### src/rtl/matmul_pkg.sv
// Shared constants, register map and types for the matmul accelerator APB front-end.
package matmul_pkg;

    localparam int DATA_WIDTH = 8;
    localparam int BUS_WIDTH  = 32;
    localparam int ADDR_WIDTH = 32;
    localparam int MAX_DIM    = BUS_WIDTH / DATA_WIDTH;
    localparam int IDX_W      = $clog2(MAX_DIM);
    localparam int LINE_W     = 2 * IDX_W;

    // Register index is paddr[4:2]; indices 4..7 are the SP0..SP3 windows.
    localparam logic [2:0] REG_CONTROL = 3'd0;
    localparam logic [2:0] REG_A       = 3'd1;
    localparam logic [2:0] REG_B       = 3'd2;
    localparam logic [2:0] REG_FLAGS   = 3'd3;

    localparam int                   CTRL_START_BIT = 0;
    localparam logic [BUS_WIDTH-1:0] CTRL_WMASK     = 32'h0000_3F3E;

    typedef struct packed {
        logic [17:0] rsvd_hi;
        logic [1:0]  m_m1;
        logic [1:0]  k_m1;
        logic [1:0]  n_m1;
        logic [1:0]  rsvd_lo;
        logic [1:0]  rd_tgt;
        logic [1:0]  wr_tgt;
        logic        mode;
        logic        start;
    } ctrl_t;

    typedef enum logic [1:0] {
        ST_IDLE = 2'd0,
        ST_ACC  = 2'd1,
        ST_SPW  = 2'd2,
        ST_ERR  = 2'd3
    } apb_state_t;

    function automatic logic [BUS_WIDTH-1:0] strb_merge(
        input logic [BUS_WIDTH-1:0] old_v,
        input logic [BUS_WIDTH-1:0] new_v,
        input logic [MAX_DIM-1:0]   strb
    );
        logic [BUS_WIDTH-1:0] res;
        res = old_v;
        for (int k = 0; k < MAX_DIM; k++) begin
            if (strb[k]) begin
                res[k*DATA_WIDTH +: DATA_WIDTH] = new_v[k*DATA_WIDTH +: DATA_WIDTH];
            end else begin
                res[k*DATA_WIDTH +: DATA_WIDTH] = old_v[k*DATA_WIDTH +: DATA_WIDTH];
            end
        end
        return res;
    endfunction

endpackage

### src/rtl/matmul_apb_regbank.sv
// Byte-lane masked MAX_DIM x BUS_WIDTH register bank with a flat view and one read port.
module matmul_apb_regbank
    import matmul_pkg::*;
(
    input  logic                         clk_i,
    input  logic                         rst_i,
    input  logic                         wr_en,
    input  logic [IDX_W-1:0]             wr_line,
    input  logic [MAX_DIM-1:0]           wr_strb,
    input  logic [BUS_WIDTH-1:0]         wr_data,
    input  logic [IDX_W-1:0]             rd_line,
    output logic [BUS_WIDTH-1:0]         rd_data,
    output logic [BUS_WIDTH*MAX_DIM-1:0] bank
);

    logic [BUS_WIDTH-1:0] mem_r [MAX_DIM];

    // Line storage with per-lane write enables
    always_ff @(posedge clk_i) begin
        if (rst_i) begin
            for (int i = 0; i < MAX_DIM; i++) begin
                mem_r[i] <= {BUS_WIDTH{1'b0}};
            end
        end else if (wr_en) begin
            mem_r[wr_line] <= strb_merge(mem_r[wr_line], wr_data, wr_strb);
        end else begin
            mem_r[wr_line] <= mem_r[wr_line];
        end
    end

    // Flattened bank view and read port
    always_comb begin
        bank = {(BUS_WIDTH*MAX_DIM){1'b0}};
        for (int i = 0; i < MAX_DIM; i++) begin
            bank[i*BUS_WIDTH +: BUS_WIDTH] = mem_r[i];
        end
        rd_data = mem_r[rd_line];
    end

endmodule

### src/rtl/matmul_apb_slave.sv
// APB completer for the matmul accelerator: register map decode, CONTROL/A/B banks,
// and scratchpad read forwarding over a request/valid port.
module matmul_apb_slave
    import matmul_pkg::*;
(
    input  logic                         clk_i,
    input  logic                         rst_i,
    input  logic                         psel_i,
    input  logic                         penable_i,
    input  logic                         pwrite_i,
    input  logic [MAX_DIM-1:0]           pstrb_i,
    input  logic [ADDR_WIDTH-1:0]        paddr_i,
    input  logic [BUS_WIDTH-1:0]         pwdata_i,
    output logic [BUS_WIDTH-1:0]         prdata_o,
    output logic                         pready_o,
    output logic                         pslverr_o,
    input  logic                         busy_i,
    input  logic [BUS_WIDTH-1:0]         flags_i,
    output logic [BUS_WIDTH-1:0]         control_o,
    output logic                         start_o,
    output logic [BUS_WIDTH*MAX_DIM-1:0] opa_o,
    output logic [BUS_WIDTH*MAX_DIM-1:0] opb_o,
    output logic                         sp_rd_req_o,
    output logic [1:0]                   sp_rd_sel_o,
    output logic [LINE_W-1:0]            sp_rd_addr_o,
    input  logic [BUS_WIDTH-1:0]         sp_rd_data_i,
    input  logic                         sp_rd_valid_i
);

    apb_state_t           state_r, next_state_s;
    logic                 setup_s, dec_err_s, sp_read_s;
    logic [2:0]           reg_idx_s, reg_idx_r;
    logic [LINE_W-1:0]    line_s, line_r;
    logic                 write_r;
    logic [BUS_WIDTH-1:0] wdata_r;
    logic [MAX_DIM-1:0]   strb_r;
    logic                 commit_s, ctrl_we_s, a_we_s, b_we_s;
    logic [BUS_WIDTH-1:0] rd_mux_s, a_rd_s, b_rd_s, prdata_r;
    ctrl_t                control_r;
    logic                 start_r;
    logic                 unused_paddr_s;

    assign unused_paddr_s = ^paddr_i[ADDR_WIDTH-1:5+LINE_W];

    // Setup-phase address decode and error classification
    always_comb begin
        setup_s   = psel_i & ~penable_i;
        reg_idx_s = paddr_i[4:2];
        line_s    = paddr_i[5 +: LINE_W];
        sp_read_s = reg_idx_s[2] & ~pwrite_i;
        if (paddr_i[1:0] != 2'b00) begin
            dec_err_s = 1'b1;
        end else if (pwrite_i && (reg_idx_s >= REG_FLAGS)) begin
            dec_err_s = 1'b1;
        end else if (pwrite_i && busy_i) begin
            dec_err_s = 1'b1;
        end else if (((reg_idx_s == REG_A) || (reg_idx_s == REG_B)) && (line_s >= LINE_W'(MAX_DIM))) begin
            dec_err_s = 1'b1;
        end else if (((reg_idx_s == REG_CONTROL) || (reg_idx_s == REG_FLAGS)) && (line_s != {LINE_W{1'b0}})) begin
            dec_err_s = 1'b1;
        end else begin
            dec_err_s = 1'b0;
        end
    end

    // Register read mux, evaluated on the setup address so reads need no wait state
    always_comb begin
        case (reg_idx_s)
            REG_CONTROL: rd_mux_s = control_r;
            REG_A:       rd_mux_s = a_rd_s;
            REG_B:       rd_mux_s = b_rd_s;
            REG_FLAGS:   rd_mux_s = flags_i;
            default:     rd_mux_s = {BUS_WIDTH{1'b0}};
        endcase
    end

    // FSM state register
    always_ff @(posedge clk_i) begin
        if (rst_i) begin
            state_r <= ST_IDLE;
        end else begin
            state_r <= next_state_s;
        end
    end

    // FSM next-state logic; dropping psel during a wait abandons the transfer
    always_comb begin
        next_state_s = state_r;
        case (state_r)
            ST_IDLE: begin
                if (!setup_s)       next_state_s = ST_IDLE;
                else if (dec_err_s) next_state_s = ST_ERR;
                else if (sp_read_s) next_state_s = ST_SPW;
                else                next_state_s = ST_ACC;
            end
            ST_ACC: next_state_s = ST_IDLE;
            ST_SPW: begin
                if (!psel_i)            next_state_s = ST_IDLE;
                else if (sp_rd_valid_i) next_state_s = ST_ACC;
                else                    next_state_s = ST_SPW;
            end
            ST_ERR:  next_state_s = ST_IDLE;
            default: next_state_s = ST_IDLE;
        endcase
    end

    // FSM outputs; the SP request goes out with the setup phase to save a wait state
    always_comb begin
        pready_o     = (state_r == ST_ACC) || (state_r == ST_ERR);
        pslverr_o    = (state_r == ST_ERR);
        sp_rd_req_o  = 1'b0;
        sp_rd_sel_o  = 2'b00;
        sp_rd_addr_o = {LINE_W{1'b0}};
        if ((state_r == ST_IDLE) && setup_s && sp_read_s && !dec_err_s && !rst_i) begin
            sp_rd_req_o  = 1'b1;
            sp_rd_sel_o  = reg_idx_s[1:0];
            sp_rd_addr_o = line_s;
        end else if (state_r == ST_SPW) begin
            sp_rd_sel_o  = reg_idx_r[1:0];
            sp_rd_addr_o = line_r;
        end else begin
            sp_rd_req_o  = 1'b0;
        end
    end

    // Transfer attributes captured in the setup phase
    always_ff @(posedge clk_i) begin
        if (rst_i) begin
            reg_idx_r <= 3'd0;
            line_r    <= {LINE_W{1'b0}};
            write_r   <= 1'b0;
            wdata_r   <= {BUS_WIDTH{1'b0}};
            strb_r    <= {MAX_DIM{1'b0}};
        end else if ((state_r == ST_IDLE) && setup_s) begin
            reg_idx_r <= reg_idx_s;
            line_r    <= line_s;
            write_r   <= pwrite_i;
            wdata_r   <= pwdata_i;
            strb_r    <= pstrb_i;
        end else begin
            reg_idx_r <= reg_idx_r;
            line_r    <= line_r;
            write_r   <= write_r;
            wdata_r   <= wdata_r;
            strb_r    <= strb_r;
        end
    end

    assign commit_s  = (state_r == ST_ACC) && psel_i && write_r;
    assign ctrl_we_s = commit_s && (reg_idx_r == REG_CONTROL);
    assign a_we_s    = commit_s && (reg_idx_r == REG_A);
    assign b_we_s    = commit_s && (reg_idx_r == REG_B);

    // Read data: register value at setup, SP data on valid, zero for errors and writes
    always_ff @(posedge clk_i) begin
        if (rst_i) begin
            prdata_r <= {BUS_WIDTH{1'b0}};
        end else if ((state_r == ST_IDLE) && setup_s) begin
            prdata_r <= (dec_err_s || pwrite_i || sp_read_s) ? {BUS_WIDTH{1'b0}} : rd_mux_s;
        end else if ((state_r == ST_SPW) && psel_i && sp_rd_valid_i) begin
            prdata_r <= sp_rd_data_i;
        end else begin
            prdata_r <= prdata_r;
        end
    end

    // CONTROL register; start bit is turned into a pulse and never stored
    always_ff @(posedge clk_i) begin
        if (rst_i) begin
            control_r <= ctrl_t'({BUS_WIDTH{1'b0}});
            start_r   <= 1'b0;
        end else if (ctrl_we_s) begin
            control_r <= ctrl_t'(strb_merge(control_r, wdata_r, strb_r) & CTRL_WMASK);
            start_r   <= strb_r[0] & wdata_r[CTRL_START_BIT] & ~busy_i;
        end else begin
            control_r <= control_r;
            start_r   <= 1'b0;
        end
    end

    matmul_apb_regbank u_bank_a (
        .clk_i   (clk_i),
        .rst_i   (rst_i),
        .wr_en   (a_we_s),
        .wr_line (line_r[IDX_W-1:0]),
        .wr_strb (strb_r),
        .wr_data (wdata_r),
        .rd_line (line_s[IDX_W-1:0]),
        .rd_data (a_rd_s),
        .bank    (opa_o)
    );

    matmul_apb_regbank u_bank_b (
        .clk_i   (clk_i),
        .rst_i   (rst_i),
        .wr_en   (b_we_s),
        .wr_line (line_r[IDX_W-1:0]),
        .wr_strb (strb_r),
        .wr_data (wdata_r),
        .rd_line (line_s[IDX_W-1:0]),
        .rd_data (b_rd_s),
        .bank    (opb_o)
    );

    assign prdata_o  = prdata_r;
    assign control_o = control_r;
    assign start_o   = start_r;

endmodule

### config.mk
export PLATFORM = asap7
export DESIGN_NAME = matmul_apb_slave
export DESIGN_NICKNAME = d
export VERILOG_FILES = /design/src/rtl/matmul_pkg.sv /design/src/rtl/matmul_apb_regbank.sv /design/src/rtl/matmul_apb_slave.sv
export SDC_FILE = /design/constraint.sdc
export NUM_CORES = 1
export LEC_CHECK = 0
export BUFFER_PORTS_ARGS = -buffer_cell BUFx2_ASAP7_75t_R
export CAP_MARGIN = 20
export CORE_UTILIZATION = 35
export CORNER = TC
export DETAILED_ROUTE_END_ITERATION = 7
export GPL_TIMING_DRIVEN = 1
export PLACE_DENSITY = 0.55
export RECOVER_POWER = 100
export SLEW_MARGIN = 20
export SYNTH_ARGS = -nofsm -noshare
export SYNTH_HDL_FRONTEND = slang
export SYNTH_SLANG_ARGS = --single-unit
### constraint.sdc
# times in ps, capacitances in fF
create_clock -name clk_i -period 425 [get_ports clk_i]
set_input_delay 63.75 -clock clk_i [delete_from_list [all_inputs] [get_ports clk_i]]
set_output_delay 63.75 -clock clk_i [all_outputs]
set_load 0.5 [all_outputs]
# Word-level counts from Yosys, hierarchy flattened
# Memories as Yosys holds them, arrays and structs flattened.
# Index checks and enable logic that the tools add are counted.
totals:
  regBits: 90
  ram_bits: 256
  inputBits: 139
  elab_cells: 168
  mem_count: 2
op_classes:
  n_lt_le_gt_ge: 2
  eq_ne: 18
  mux: 72
  bitwise_logic: 16
  n_reduce_logical: 44
memory_table:
  columns: ["name", "words", "width", "read_ports", "rd_clocked_by_memory_dff", "wr", "line", "rtl"]
  rows:
  - ["u_bank_a.mem_r", 4, 32, 5, 0, 4, "matmul_apb_regbank.sv:16", "logic [BUS_WIDTH-1:0] mem_r [MAX_DIM];"]
  - ["u_bank_b.mem_r", 4, 32, 5, 0, 4, "matmul_apb_regbank.sv:16", null]
ops:
  columns: ["cell", "n"]
  rows:
  - ["8-bit two-way mux", 32]
  - ["32-bit two-way mux", 5]
  - ["32-bit case mux with 4 select lines", 1]
  - ["32-bit OR reduction", 2]
  - ["3-bit != test, second input constant", 8]
  - ["2-bit AND reduction", 12]
  - ["1-bit two-way mux", 20]
  - ["2-bit two-way mux", 9]
  - ["4-bit two-way mux", 4]
  - ["1-bit logical AND", 15]
  - ["3-bit by 2-bit equality test with 1-bit output, second input constant", 3]
  - ["1-bit bitwise OR", 8]
  - ["3-bit by 1-bit equality test with 1-bit output, second input constant", 2]
  - ["3-bit logical NOT", 2]
  - ["2-bit case mux with 3 select lines", 1]
  - ["1-bit logical OR", 5]
  - ["1-bit AND", 4]
  - ["2-bit equality test, second input constant", 2]
  - ["4-bit by 3-bit greater-or-equal comparator with 1-bit output, second input constant", 1]
  - ["1-bit NOT", 4]
  - ["2-bit nonzero test", 2]
  - ["4-bit nonzero test", 1]
  - ["2-bit OR reduction", 2]
  - ["3-bit by 2-bit greater-or-equal comparator with 1-bit output, second input constant", 1]
  - ["other kinds (4)", 6]

# Logic depth before layout (Yosys ltp)
# Gate-level depths: netlist (run 1).
logic_depth:
  depth_word: 12
  mapped_depth: 8

# By module
# A second synthesis (run 1) with hierarchy kept.
hier_totals:
  hier_cells: 1850
  hier_area_um2: 248.764
modules_own_cells:
  columns: ["mod", "instances", "cells_per_inst", "area_each_um2"]
  rows:
  - ["matmul_apb_regbank", 2, 615, 87.086]
  - ["matmul_apb_slave", 1, 620, 74.591]

# Least setup slack after synthesis (run 1)
# OpenSTA, ideal clock, no wires.
synth_timing:
  kind: "register to register"
  start: "register state_r[1]"
  end: "memory u_bank_a.mem_r[0][16]"
  setup_ps: 20.2
  t_arrival_ps: 286.9
  slack_ps: 118.0
  stages_incl_launch_ff: 9
  n_path_buf: 3
  synth_period_minus_slack_ps: 307.0
  cell_sequence: "DFFHQNx1 NAND2x2 OR5x1 BUFx6f OR3x2 BUFx6f OR3x1 BUFx6f OAI22x1"
synth_lines:
  columns: ["item", "line", "rtl"]
  rows:
  - ["start, declared", "matmul_apb_slave.sv:30", "apb_state_t state_r, next_state_s;"]
  - ["start signal, assigned", "matmul_apb_slave.sv:82", "state_r <= next_state_s;"]
  - ["end, declared", "matmul_apb_regbank.sv:16", null]

# Worst setup path in the final report (run 1)
layout_timing:
  start: "register state_r[0]"
  end: "output sp_rd_sel_o[1]"
layout_via:
  elab_chain_cells: 6
  word_cells_on_any_way: 8
layout_rtl:
  columns: ["item", "line", "rtl"]
  rows:
  - ["2-bit logical NOT", "matmul_apb_slave.sv:114", "if ((state_r == ST_IDLE) && setup_s && sp_read_s && !dec_err_s && !rst_i) begin"]
  - ["1-bit logical AND (4 in a row)", "matmul_apb_slave.sv:114", null]
  - ["2-bit two-way mux (*)", "matmul_apb_slave.sv:114", null]
  - ["end, declared", "matmul_apb_slave.sv:24", "output logic [1:0] sp_rd_sel_o,"]
# Mark *: on every way between the ends. The rest lies on a longest branch, timed or not.

==> run summary, run 1 <==
Share of total power in combinational logic = 0.111
Post-route cell area = 287 µm²
Sequential area share after synthesis = 0.407
Via density per instance = 7.96
Largest net degree at the start of global routing = 93
Cells after Synth = 1,864
Worst R2R End = wdata_r[18]$_SDFFE_PP0P_
Worst path cell trace = BUFx2 -> AND3x1 -> AND4x1 -> AO32x1 -> BUFx2
Gpl congestion = 0.578
Slew headroom = -0.165
First-pass GRT wire length = 11.6 mm
Net switching power = 546 µW
TritonRoute pass-1 iters = 5
Slowest stage cell, crit path = AND4x1
Crit Path Category = register to primary output
Min-Delay Path Class = input port to register
Clock Latency Late Sink = 95 ps
DP HPWL = 6.12 mm
FF-to-FF path depth = 4
Placed cell area = 273 µm²
Number of buffers added on ports = 424
Core Region = 703 µm²
Setup violations, final = 0
Post-CTS setup buffer count = 0
Period utilization = 0.973
Peak VDD IR = 3.09 mV
Final number of max-transition violations = 70
Fin. Hold Viols = 0
Worst-path fanout max = 12
Least-Margin Pin Slew = 373 ps
Critical path origin = state_r[0]$_SDFF_PP0_
Max Cap Viol = 0
Initial DRC Count = 318
WP data arrival = 350 ps
Die W = 28.6 µm
Synthesis-to-finish area growth = 15.6%
Clock-pin slew of the registers on the worst-case setup and hold paths = 17 ps
Clock power frac = 0.378
Vias in the first global route = 17.7k
Root buffer cell = BUFx8
Fraction of registers with async set/reset = 0
Fin nets = 2,348
Share of layout cells above drive strength 1 = 0.360
CTS max path bufs = 3
Final min period = 413 ps
Failing checks = max-slew violations
Startpoint Class = register
RSZ-0062 raised after global routing = no
Max Fclk = 2420 MHz
Synthesized cell area = 248 µm²
Via count = 19.7k
Rows = 98
Crit path largest cell delay = 55 ps
Worst r2r src = state_r[1]$_SDFF_PP0_
Sequential Power Share = 0.511
Status = complete, but fails checks
Critical Path RT = 361 ps
Initial core utilization = 0.353
DRC = 0
Chip height = 28.6 µm
Ant. Diodes = 0
Reg2reg setup slack = 15 ps
Drt wl/cell = 3.35 µm
CP most frequent cell = BUFx2
Global route overflow = 0
Num CTS Buffers = 21
Gr usage total = 0.116
Clk_skew = 11.1 ps
Post-route setup TNS = 0 ps
Clock sink count = 346
Post-synth cell types = 33
CTS tree = built
# H-tree levels = 1
I/O Pins = 469
Total wire length = 8.29 mm
Hold depth = 2
YS warnings = 1
Sw frac = 0.271
Worst Setup End Kind = primary output
Flops & latches, synth = 346
Fillers = 3,579
Die area = 819 µm²
Total power per unit cell area = 7020 nW/µm²
Synth Flop Type = DFFHQNx1
P_int = 1470 µW
Avg Cell Area, Syn = 0.133 µm²
Static Leak = 0.256 µW
Antenna-violating nets left = 0
Critical path capture point = sp_rd_sel_o[1]
==> cell usage in the layout, fill, tap and decap left out, types with 18 or more instances in the layout <==
cell      instances
BUFx2           485
DFFHQNx1        345
INVx1           322
OAI22x1         256
NAND2x1         182
OA211x2         121
OA21x2           69
AO21x1           59
OAI21x1          54
AND2x2           39
OR3x1            22
AOI221x1         22
AO221x1          21
TIELOx1          21
BUFx16f          18
BUFx3            18
==> routing by layer <==
layer,GRT usage,wire [µm],vias up
M1,-,-,7050
M2,0.266,3210,11000
M3,0.230,3860,1309
M4,0.0401,873,344
M5,0.0301,343,6
M6,0,0,0
M7,0,0,-
==> flip-flops by register name, summed over array words and instances, names as in the netlist <==
name            cells
wdata_r            32
write_r             1
reg_idx_r           3
line_r              4
prdata_o           32
start_o             1
u_bank_b.mem_r    128
state_r             2
u_bank_a.mem_r    128
strb_r              4
control_o          11
==> power by group through the flow <==
stage               clock network, µW  logic [µW]  registers, µW
finish                            760         224           1030
global placement                    0         210           1060
global route                      794         235           1030
detailed placement                  0         211           1060
CTS                               766         220           1030
floorplan                           0         197           1030
==> synthesized netlist by cell type, types with 12 or more instances <==
cell type | n | share of area
DFFHQNx1 | 346 | 0.41
INVx1 | 325 | 0.057
OAI22x1 | 256 | 0.15
NAND2x1 | 181 | 0.064
BUFx2 | 169 | 0.050
OA211x2 | 121 | 0.057
OA21x2 | 69 | 0.028
AO21x1 | 59 | 0.021
OAI21x1 | 54 | 0.025
AND2x2 | 39 | 0.014
AOI221x1 | 22 | 0.018
AO221x1 | 21 | 0.012
OR3x1 | 21 | 0.0074
BUFx3 | 19 | 0.0067
BUFx6f | 19 | 0.011
NOR2x1 | 17 | 0.0060
AO32x1 | 16 | 0.0075
OR4x1 | 16 | 0.0066
AND3x1 | 12 | 0.0042
AND4x1 | 12 | 0.0049
==> cells by family after synthesis <==
| kind of cell | share of synthesized area |
|---|---|
| AOI/OAI and AO/OA | 0.355 |
| and+or+nand+nor | 0.112 |
| xor gates and xnor gates | 0.000647 |
| buffers and inverters | 0.125 |
| other | 0.000176 |
| DFF | 0.407 |
==> worst min-delay path by stage <==
stage                                                to                           startpoint  slack (ps)
floorplan            u_bank_a.mem_r[0][0]$_SDFFCE_PN0P_   u_bank_a.mem_r[0][0]$_SDFFCE_PN0P_          51
global placement    u_bank_a.mem_r[0][15]$_SDFFCE_PN0P_  u_bank_a.mem_r[0][15]$_SDFFCE_PN0P_          52
detailed placement  u_bank_b.mem_r[2][20]$_SDFFCE_PN0P_  u_bank_b.mem_r[2][20]$_SDFFCE_PN0P_          53
CTS                             wdata_r[0]$_SDFFE_PP0P_                          pwdata_i[0]        0.03
global route                    wdata_r[7]$_SDFFE_PP0P_                          pwdata_i[7]         0.2
finish                          wdata_r[6]$_SDFFE_PP0P_                          pwdata_i[6]           6
==> final cells by class <==
class,count,area [µm²],share of cell area
clock buffer,27,7.45,0.0260
clock inverter,11,1.56,0.00544
inverter,325,14.3,0.0497
multi-input combinational,984,116,0.404
sequential,346,101,0.352
tap,246,7.17,0.0250
tie,21,0.919,0.00320
timing repair buffer,510,38.6,0.134
==> per-stage QoR <==
stage	util	worst slack, ps	cells	hold slack (ps)	total power (µW)
after global placement	0.388	62.3	2374	52.2	1270
final	0.408	11.6	2470	6.22	2010
after CTS	0.407	5.83	2467	0.0272	2020
after detailed placement	0.388	60.4	2374	52.5	1270
after floorplan	-	118	1884	50.9	1230
after global routing	0.408	0.565	2470	0.246	2060
==> critical path, delay by kind of cell (launching register included) <==
family | cells | cell delay, ps
AND/OR/NAND/NOR | 2 | 90
buffers and inverters | 2 | 61
flip-flops | 1 | 55
AO/OA/AOI/OAI | 1 | 47
==> timing repair <==
action / 4_1_cts / 5_1_grt
hold endpoints to repair: 51 / 1
hold buffers: 55 / 1
endpoints found under the setup margin: 0 / 5
gates resized for setup: 0 / 1
Power figures use the tool's default switching activity.
==> run 2, diff against run 1 <==
--- a/config.mk
+++ b/config.mk
@@ -13,6 +13,7 @@
 export GPL_TIMING_DRIVEN = 1
 export PLACE_DENSITY = 0.55
 export RECOVER_POWER = 100
+export SETUP_SLACK_MARGIN = 50.0
 export SLEW_MARGIN = 20
 export SYNTH_ARGS = -nofsm -noshare
 export SYNTH_HDL_FRONTEND = slang
==> run 2 against run 1 <==
Net effect: the run now ends clean; sequential cell count unchanged; clock power about the same; routed wire length about the same; critical path type is now register to register.
==> run summary, run 2 (synthesized netlist as in run 1, its figures left out) <==
CTS tree = built
Total wire length = 8.29 mm
Worst-path fanout max = 14
WP data arrival = 459 ps
Setup violations, final = 0
Clock sink count = 346
Most common cell after layout, fill and taps aside = BUFx2
Root buffer cell = BUFx8
Num CTS Buffers = 21
Clock-pin slew of the registers on the worst-case setup and hold paths = 17 ps
Vias in the first global route = 17.7k
Clock Latency Late Sink = 95 ps
Fillers = 3,585
Antenna-violating nets left = 0
Max Cap Viol = 0
Min-Delay Path Class = input port to register
Static Leak = 0.257 µW
I/O Pins = 469
Top Registers = u_bank_a.mem_r: 128 flops, u_bank_b.mem_r: 128 flops
Fin nets = 2,353
WP buf/inv = 2
Max Fclk = 2570 MHz
Die area = 819 µm²
Largest net degree at the start of global routing = 93
Ant. Diodes = 0
Drt wl/cell = 3.35 µm
Post-route setup TNS = 0 ps
Worst Setup End Kind = register
Chip height = 28.6 µm
Worst r2r src = state_r[0]$_SDFF_PP0_
First-pass GRT wire length = 11.6 mm
Post-layout util = 0.409
Status = complete, no violations
Clk_skew = 11.4 ps
Minimum hold slack = 6.25 ps
Fin. Hold Viols = 0
TritonRoute pass-1 iters = 4
RSZ-0062 raised after global routing = yes
Total power per unit cell area = 7010 nW/µm²
Final number of max-transition violations = 0
Least-Margin Pin Slew = 187 ps
Initial core utilization = 0.353
Synthesis-to-finish area growth = 15.8%
Initial DRC Count = 337
DRC = 0
M3 Wirelength = 3.86 mm
Share of layout cells above drive strength 1 = 0.362
Final min period = 390 ps
Multi-input logic area = 116 µm²
CTS max path bufs = 3
Die W = 28.6 µm
Crit path max-delay family = simple AND/OR/NAND/NOR gates
Via density per instance = 7.94
Via count = 19.7k
Hold_sp = pwdata_i[7]
Critical Path RT = 494 ps
Fin cells = 2,475
Sequential cell area = 101 µm²
Slowest stage cell, crit path = OR4x1
Final setup margin = 35.3 ps
Period utilization = 0.917
DP HPWL = 6.12 mm
Gpl congestion = 0.578
Critical path origin = state_r[0]$_SDFF_PP0_
Most frequent cells in the layout = BUFx2 (488), DFFHQNx1 (345), INVx1 (322)
Post-Place Setup Slack = 60.4 ps
Placed cells = 2,374
Startpoint Class = register
Peak VDD IR = 3.09 mV
Crit path largest cell delay = 88 ps
Rows = 98
Gr usage total = 0.116
Global route overflow = 0
Slew headroom = 0.415
Crit Path Category = register to register
Core Region = 703 µm²
M4 routed WL = 835 µm
Worst path cell trace = BUFx4 -> BUFx2 -> OR5x1 -> OR3x1 -> OR4x1 -> OAI22x1
Number of buffers added on ports = 424
# H-tree levels = 1
Wl on M2 = 3.24 mm
run 2: timing repair:
item                                    in CTS  in global routing
setup buffers                                4                  1
resized for setup                            5                  2
endpoints found under the setup margin       8                  6
hold buffers                                55                  1
hold endpoints to repair                    51                  1
pin swaps                                    6                  4
run 2: area by class of cell:
| type | count | area share |
|---|---|---|
| Multi-Input combinational cell | 984 | 0.404 |
| Tie cell | 21 | 0.00320 |
| Sequential cell | 346 | 0.351 |
| Tap cell | 246 | 0.0250 |
| Clock buffer | 27 | 0.0259 |
| Timing Repair Buffer | 515 | 0.136 |
| Clock inverter | 11 | 0.00543 |
| Inverter | 325 | 0.0496 |
run 2: where the power goes:
| group | switching [µW] | total, µW | internal (µW) |
|---|---|---|---|
| Sequential | 42.7 | 1030 | 987 |
| Combinational | 128 | 224 | 95.3 |
| Clock | 376 | 761 | 385 |
| Total | 547 | 2010 | 1470 |
run 2: layer usage:
metal  up-vias  global-route usage  part of all wire
M1        7060                   -                 -
M2       11000               0.267              0.39
M3        1276               0.230              0.47
M4         343              0.0401              0.10
M5           8              0.0309             0.042
M6           0                   0           0.00036
M7           -                   0                 0
run 2: path summary, 6_finish.rpt:
check / slack (ps) / depth (start not counted) / end
worst max-delay path: 35 / 6 / u_bank_a.mem_r[3][25]$_DFFE_PP_
worst min-delay path: 6 / 2 / wdata_r[7]$_SDFFE_PP0P_
worst max register to register: 35 / 6 / u_bank_a.mem_r[3][25]$_DFFE_PP_
worst min register to register: 52 / 1 / u_bank_a.mem_r[0][0]$_SDFFCE_PN0P_
run 2: through the flow:
step	power, µW	area [µm²]
after floorplan	1230	249
after global placement	1270	273
after detailed placement	1270	273
after CTS	2020	286
after global routing	2060	287
final	2010	287
==> run 3, diff against run 2 <==
--- a/config.mk
+++ b/config.mk
@@ -7,6 +7,7 @@
 export LEC_CHECK = 0
 export BUFFER_PORTS_ARGS = -buffer_cell BUFx2_ASAP7_75t_R
 export CAP_MARGIN = 20
+export CORE_MARGIN = 1.2
 export CORE_UTILIZATION = 35
 export CORNER = TC
 export DETAILED_ROUTE_END_ITERATION = 7
@@ -17,4 +18,6 @@
 export SLEW_MARGIN = 20
 export SYNTH_ARGS = -nofsm -noshare
 export SYNTH_HDL_FRONTEND = slang
+export SYNTH_HIERARCHICAL = 1
+export SYNTH_MINIMUM_KEEP_SIZE = 0
 export SYNTH_SLANG_ARGS = --single-unit
==> run 3 against run 2 <==
Net effect: sequential cell count is the same; utilization grew 0.33 points; first-iteration DRC count grew 44%; clock power shrank 3%; area after synthesis grew 0.30%; design area grew 0.81%; non-clock buffer count shrank 18; critical endpoint is now u_bank_b/mem_r[1][6]$_SDFFCE_PN0P_; largest cell class unchanged.
==> run summary, run 3 <==
Status = complete, no violations
Drt wl/cell = 3.33 µm
Most frequent cells in the layout = BUFx2 (474), INVx1 (360), DFFHQNx1 (346)
CTS tree = built
Core Region = 703 µm²
Die W = 29.1 µm
YS warnings = 34
Number of buffers added on ports = 424
Gpl congestion = 0.582
Gr usage total = 0.113
Final min period = 384 ps
Num CTS Buffers = 21
Clk_skew = 11.0 ps
Fin nets = 2,402
Slew headroom = 0.387
Global route overflow = 0
Die area = 844 µm²
Total power per unit cell area = 6850 nW/µm²
Synth area leader = DFFHQNx1
Chip height = 29.1 µm
Root buffer cell = BUFx8
Max Cap Viol = 0
TritonRoute pass-1 iters = 5
Synthesized cell area = 249 µm²
Hold_sp = pwdata_i[10]
Top Registers = u_bank_a/mem_r: 128 flops, u_bank_b/mem_r: 128 flops
Final number of max-transition violations = 0
Antenna-violating nets left = 0
Largest net degree at the start of global routing = 93
Flops & latches, synth = 346
I/O Pins = 469
Hold depth = 2
Rows = 98
Initial DRC Count = 484
Worst r2r src = state_r[1]$_SDFF_PP0_
Period utilization = 0.903
Synth area leaders = DFFHQNx1 (41%), AO22x2 (15%), OA211x2 (7.6%), INVx1 (6.3%), NAND2x1 (4.9%)
RSZ-0062 raised after global routing = no
Max Fclk = 2610 MHz
Clock sink count = 346
Post-route cell area = 290 µm²
Clock-pin slew of the registers on the worst-case setup and hold paths = 17 ps
Vias in the first global route = 17.3k
Fraction of registers with async set/reset = 0
Post-synth top cells = INVx1 (361), DFFHQNx1 (346), AO22x2 (256), OA211x2 (162), NAND2x1 (140)
# H-tree levels = 1
Fin. Hold Viols = 0
Initial core utilization = 0.354
Static Leak = 0.274 µW
Via count = 19.8k
Cells after Synth = 1,850
Share of layout cells above drive strength 1 = 0.465
Peak VDD IR = 3.37 mV
Cell with the most instances after synthesis = INVx1
Minimum hold slack = 5.15 ps
Avg Cell Area, Syn = 0.134 µm²
DRC = 0
WHS Endpoint = wdata_r[10]$_SDFFE_PP0P_
M4 routed WL = 895 µm
Synthesis-to-finish area growth = 16.4%
Startpoint Class = register
Post-synth cell types = 37
Ant. Diodes = 0
M3 Wirelength = 4.01 mm
DP HPWL = 6.32 mm
Crit Path Category = register to register
Min-Delay Path Class = input port to register
Wl on M2 = 3.22 mm
Most common cell after layout, fill and taps aside = BUFx2
Worst R2R End = u_bank_b/mem_r[1][6]$_SDFFCE_PN0P_
Fin cells = 2,520
Placed cells = 2,439
Synth top area share = 0.406
Total wire length = 8.38 mm
Clock Latency Late Sink = 95 ps
Setup violations, final = 0
Critical Path RT = 511 ps
Reg2reg setup slack = 41 ps
First-pass GRT wire length = 11.5 mm
Sequential area share after synthesis = 0.406
Post-route setup TNS = 0 ps
Final setup margin = 41.3 ps
Worst-path fanout max = 20
Least-Margin Pin Slew = 196 ps
Post-Place Setup Slack = 41.2 ps
FF-to-FF path depth = 7
CTS max path bufs = 3
WP data arrival = 469 ps
Placed cell area = 279 µm²
Fillers = 3,581
Via density per instance = 7.87
Worst Setup End Kind = register
Synth Flop Type = DFFHQNx1
run 3: through the flow:
step / power (µW) / util
3_3_place_gp: 1270 / 0.397
5_1_grt: 2030 / 0.412
2_1_floorplan: 1210 / -
4_1_cts: 1990 / 0.413
3_5_place_dp: 1270 / 0.397
6_report: 1980 / 0.412
run 3: cells by family (layout without fill, tap and decap cells):
logic type	count (synthesis)	count (layout)	synth area share
flip-flops	346	346	0.406
other	1	21	0.000176
XOR/XNOR	1	1	0.000645
AO/OA/AOI/OAI	700	700	0.355
buffers and inverters	498	902	0.114
AND/OR/NAND/NOR	304	304	0.125
run 3: timing repair:
item	CTS	global route
hold buffers	38	5
setup buffers	1	3
endpoints found under the setup margin	6	65
cloned	0	0
pin swaps	0	2
resized for setup	2	8
hold endpoints to repair	38	5
run 3: how the worst max path moves through the flow:
stage,slack [ps],cells past startpoint,to,startpoint
after detailed placement,41,8,prdata_o[16]$_SDFFE_PP0P_,paddr_i[5]
after CTS,53,5,sp_rd_sel_o[0],state_r[0]$_SDFF_PP0_
after global placement,39,8,prdata_o[16]$_SDFFE_PP0P_,paddr_i[5]
after global routing,33,7,u_bank_b/mem_r[2][16]$_SDFFCE_PN0P_,state_r[1]$_SDFF_PP0_
final,41,7,u_bank_b/mem_r[1][6]$_SDFFCE_PN0P_,state_r[1]$_SDFF_PP0_
after floorplan,111,8,prdata_o[14]$_SDFFE_PP0P_,state_r[1]$_SDFF_PP0_
run 3: layer usage:
metal  global-route usage  vias up  part of all wire
M6                      0        0                 0
M3                  0.237     1359              0.48
M1                      -     7174                 -
M5                 0.0190        2             0.031
M4                 0.0405      280              0.11
M7                      0        -                 0
M2                  0.254    11000              0.38
run 3: layout make-up:
type / instances / area [µm²] / area share
multi-input cells: 1005 / 118 / 0.409
flip-flops and latches: 346 / 101 / 0.348
repair buffers: 497 / 37.3 / 0.129
inverters: 371 / 16.4 / 0.0567
clock buffers: 29 / 7.68 / 0.0265
well taps: 246 / 7.17 / 0.0248
tie cells: 21 / 0.919 / 0.00317
clock inverters: 5 / 0.714 / 0.00247
run 3: power by group:
| group | switching [µW] | internal (µW) |
|---|---|---|
| Clock | 357 | 384 |
| Combinational | 149 | 94.4 |
| Sequential | 11.4 | 988 |
run 3: worst max-delay path, cell delays in order (launching register included):
cell      delay (ps)
DFFHQNx1          55
BUFx2             29
AND5x1            74
AND3x1            35
BUFx2             54
NAND2x1           33
OA31x2            46
AO22x2            35
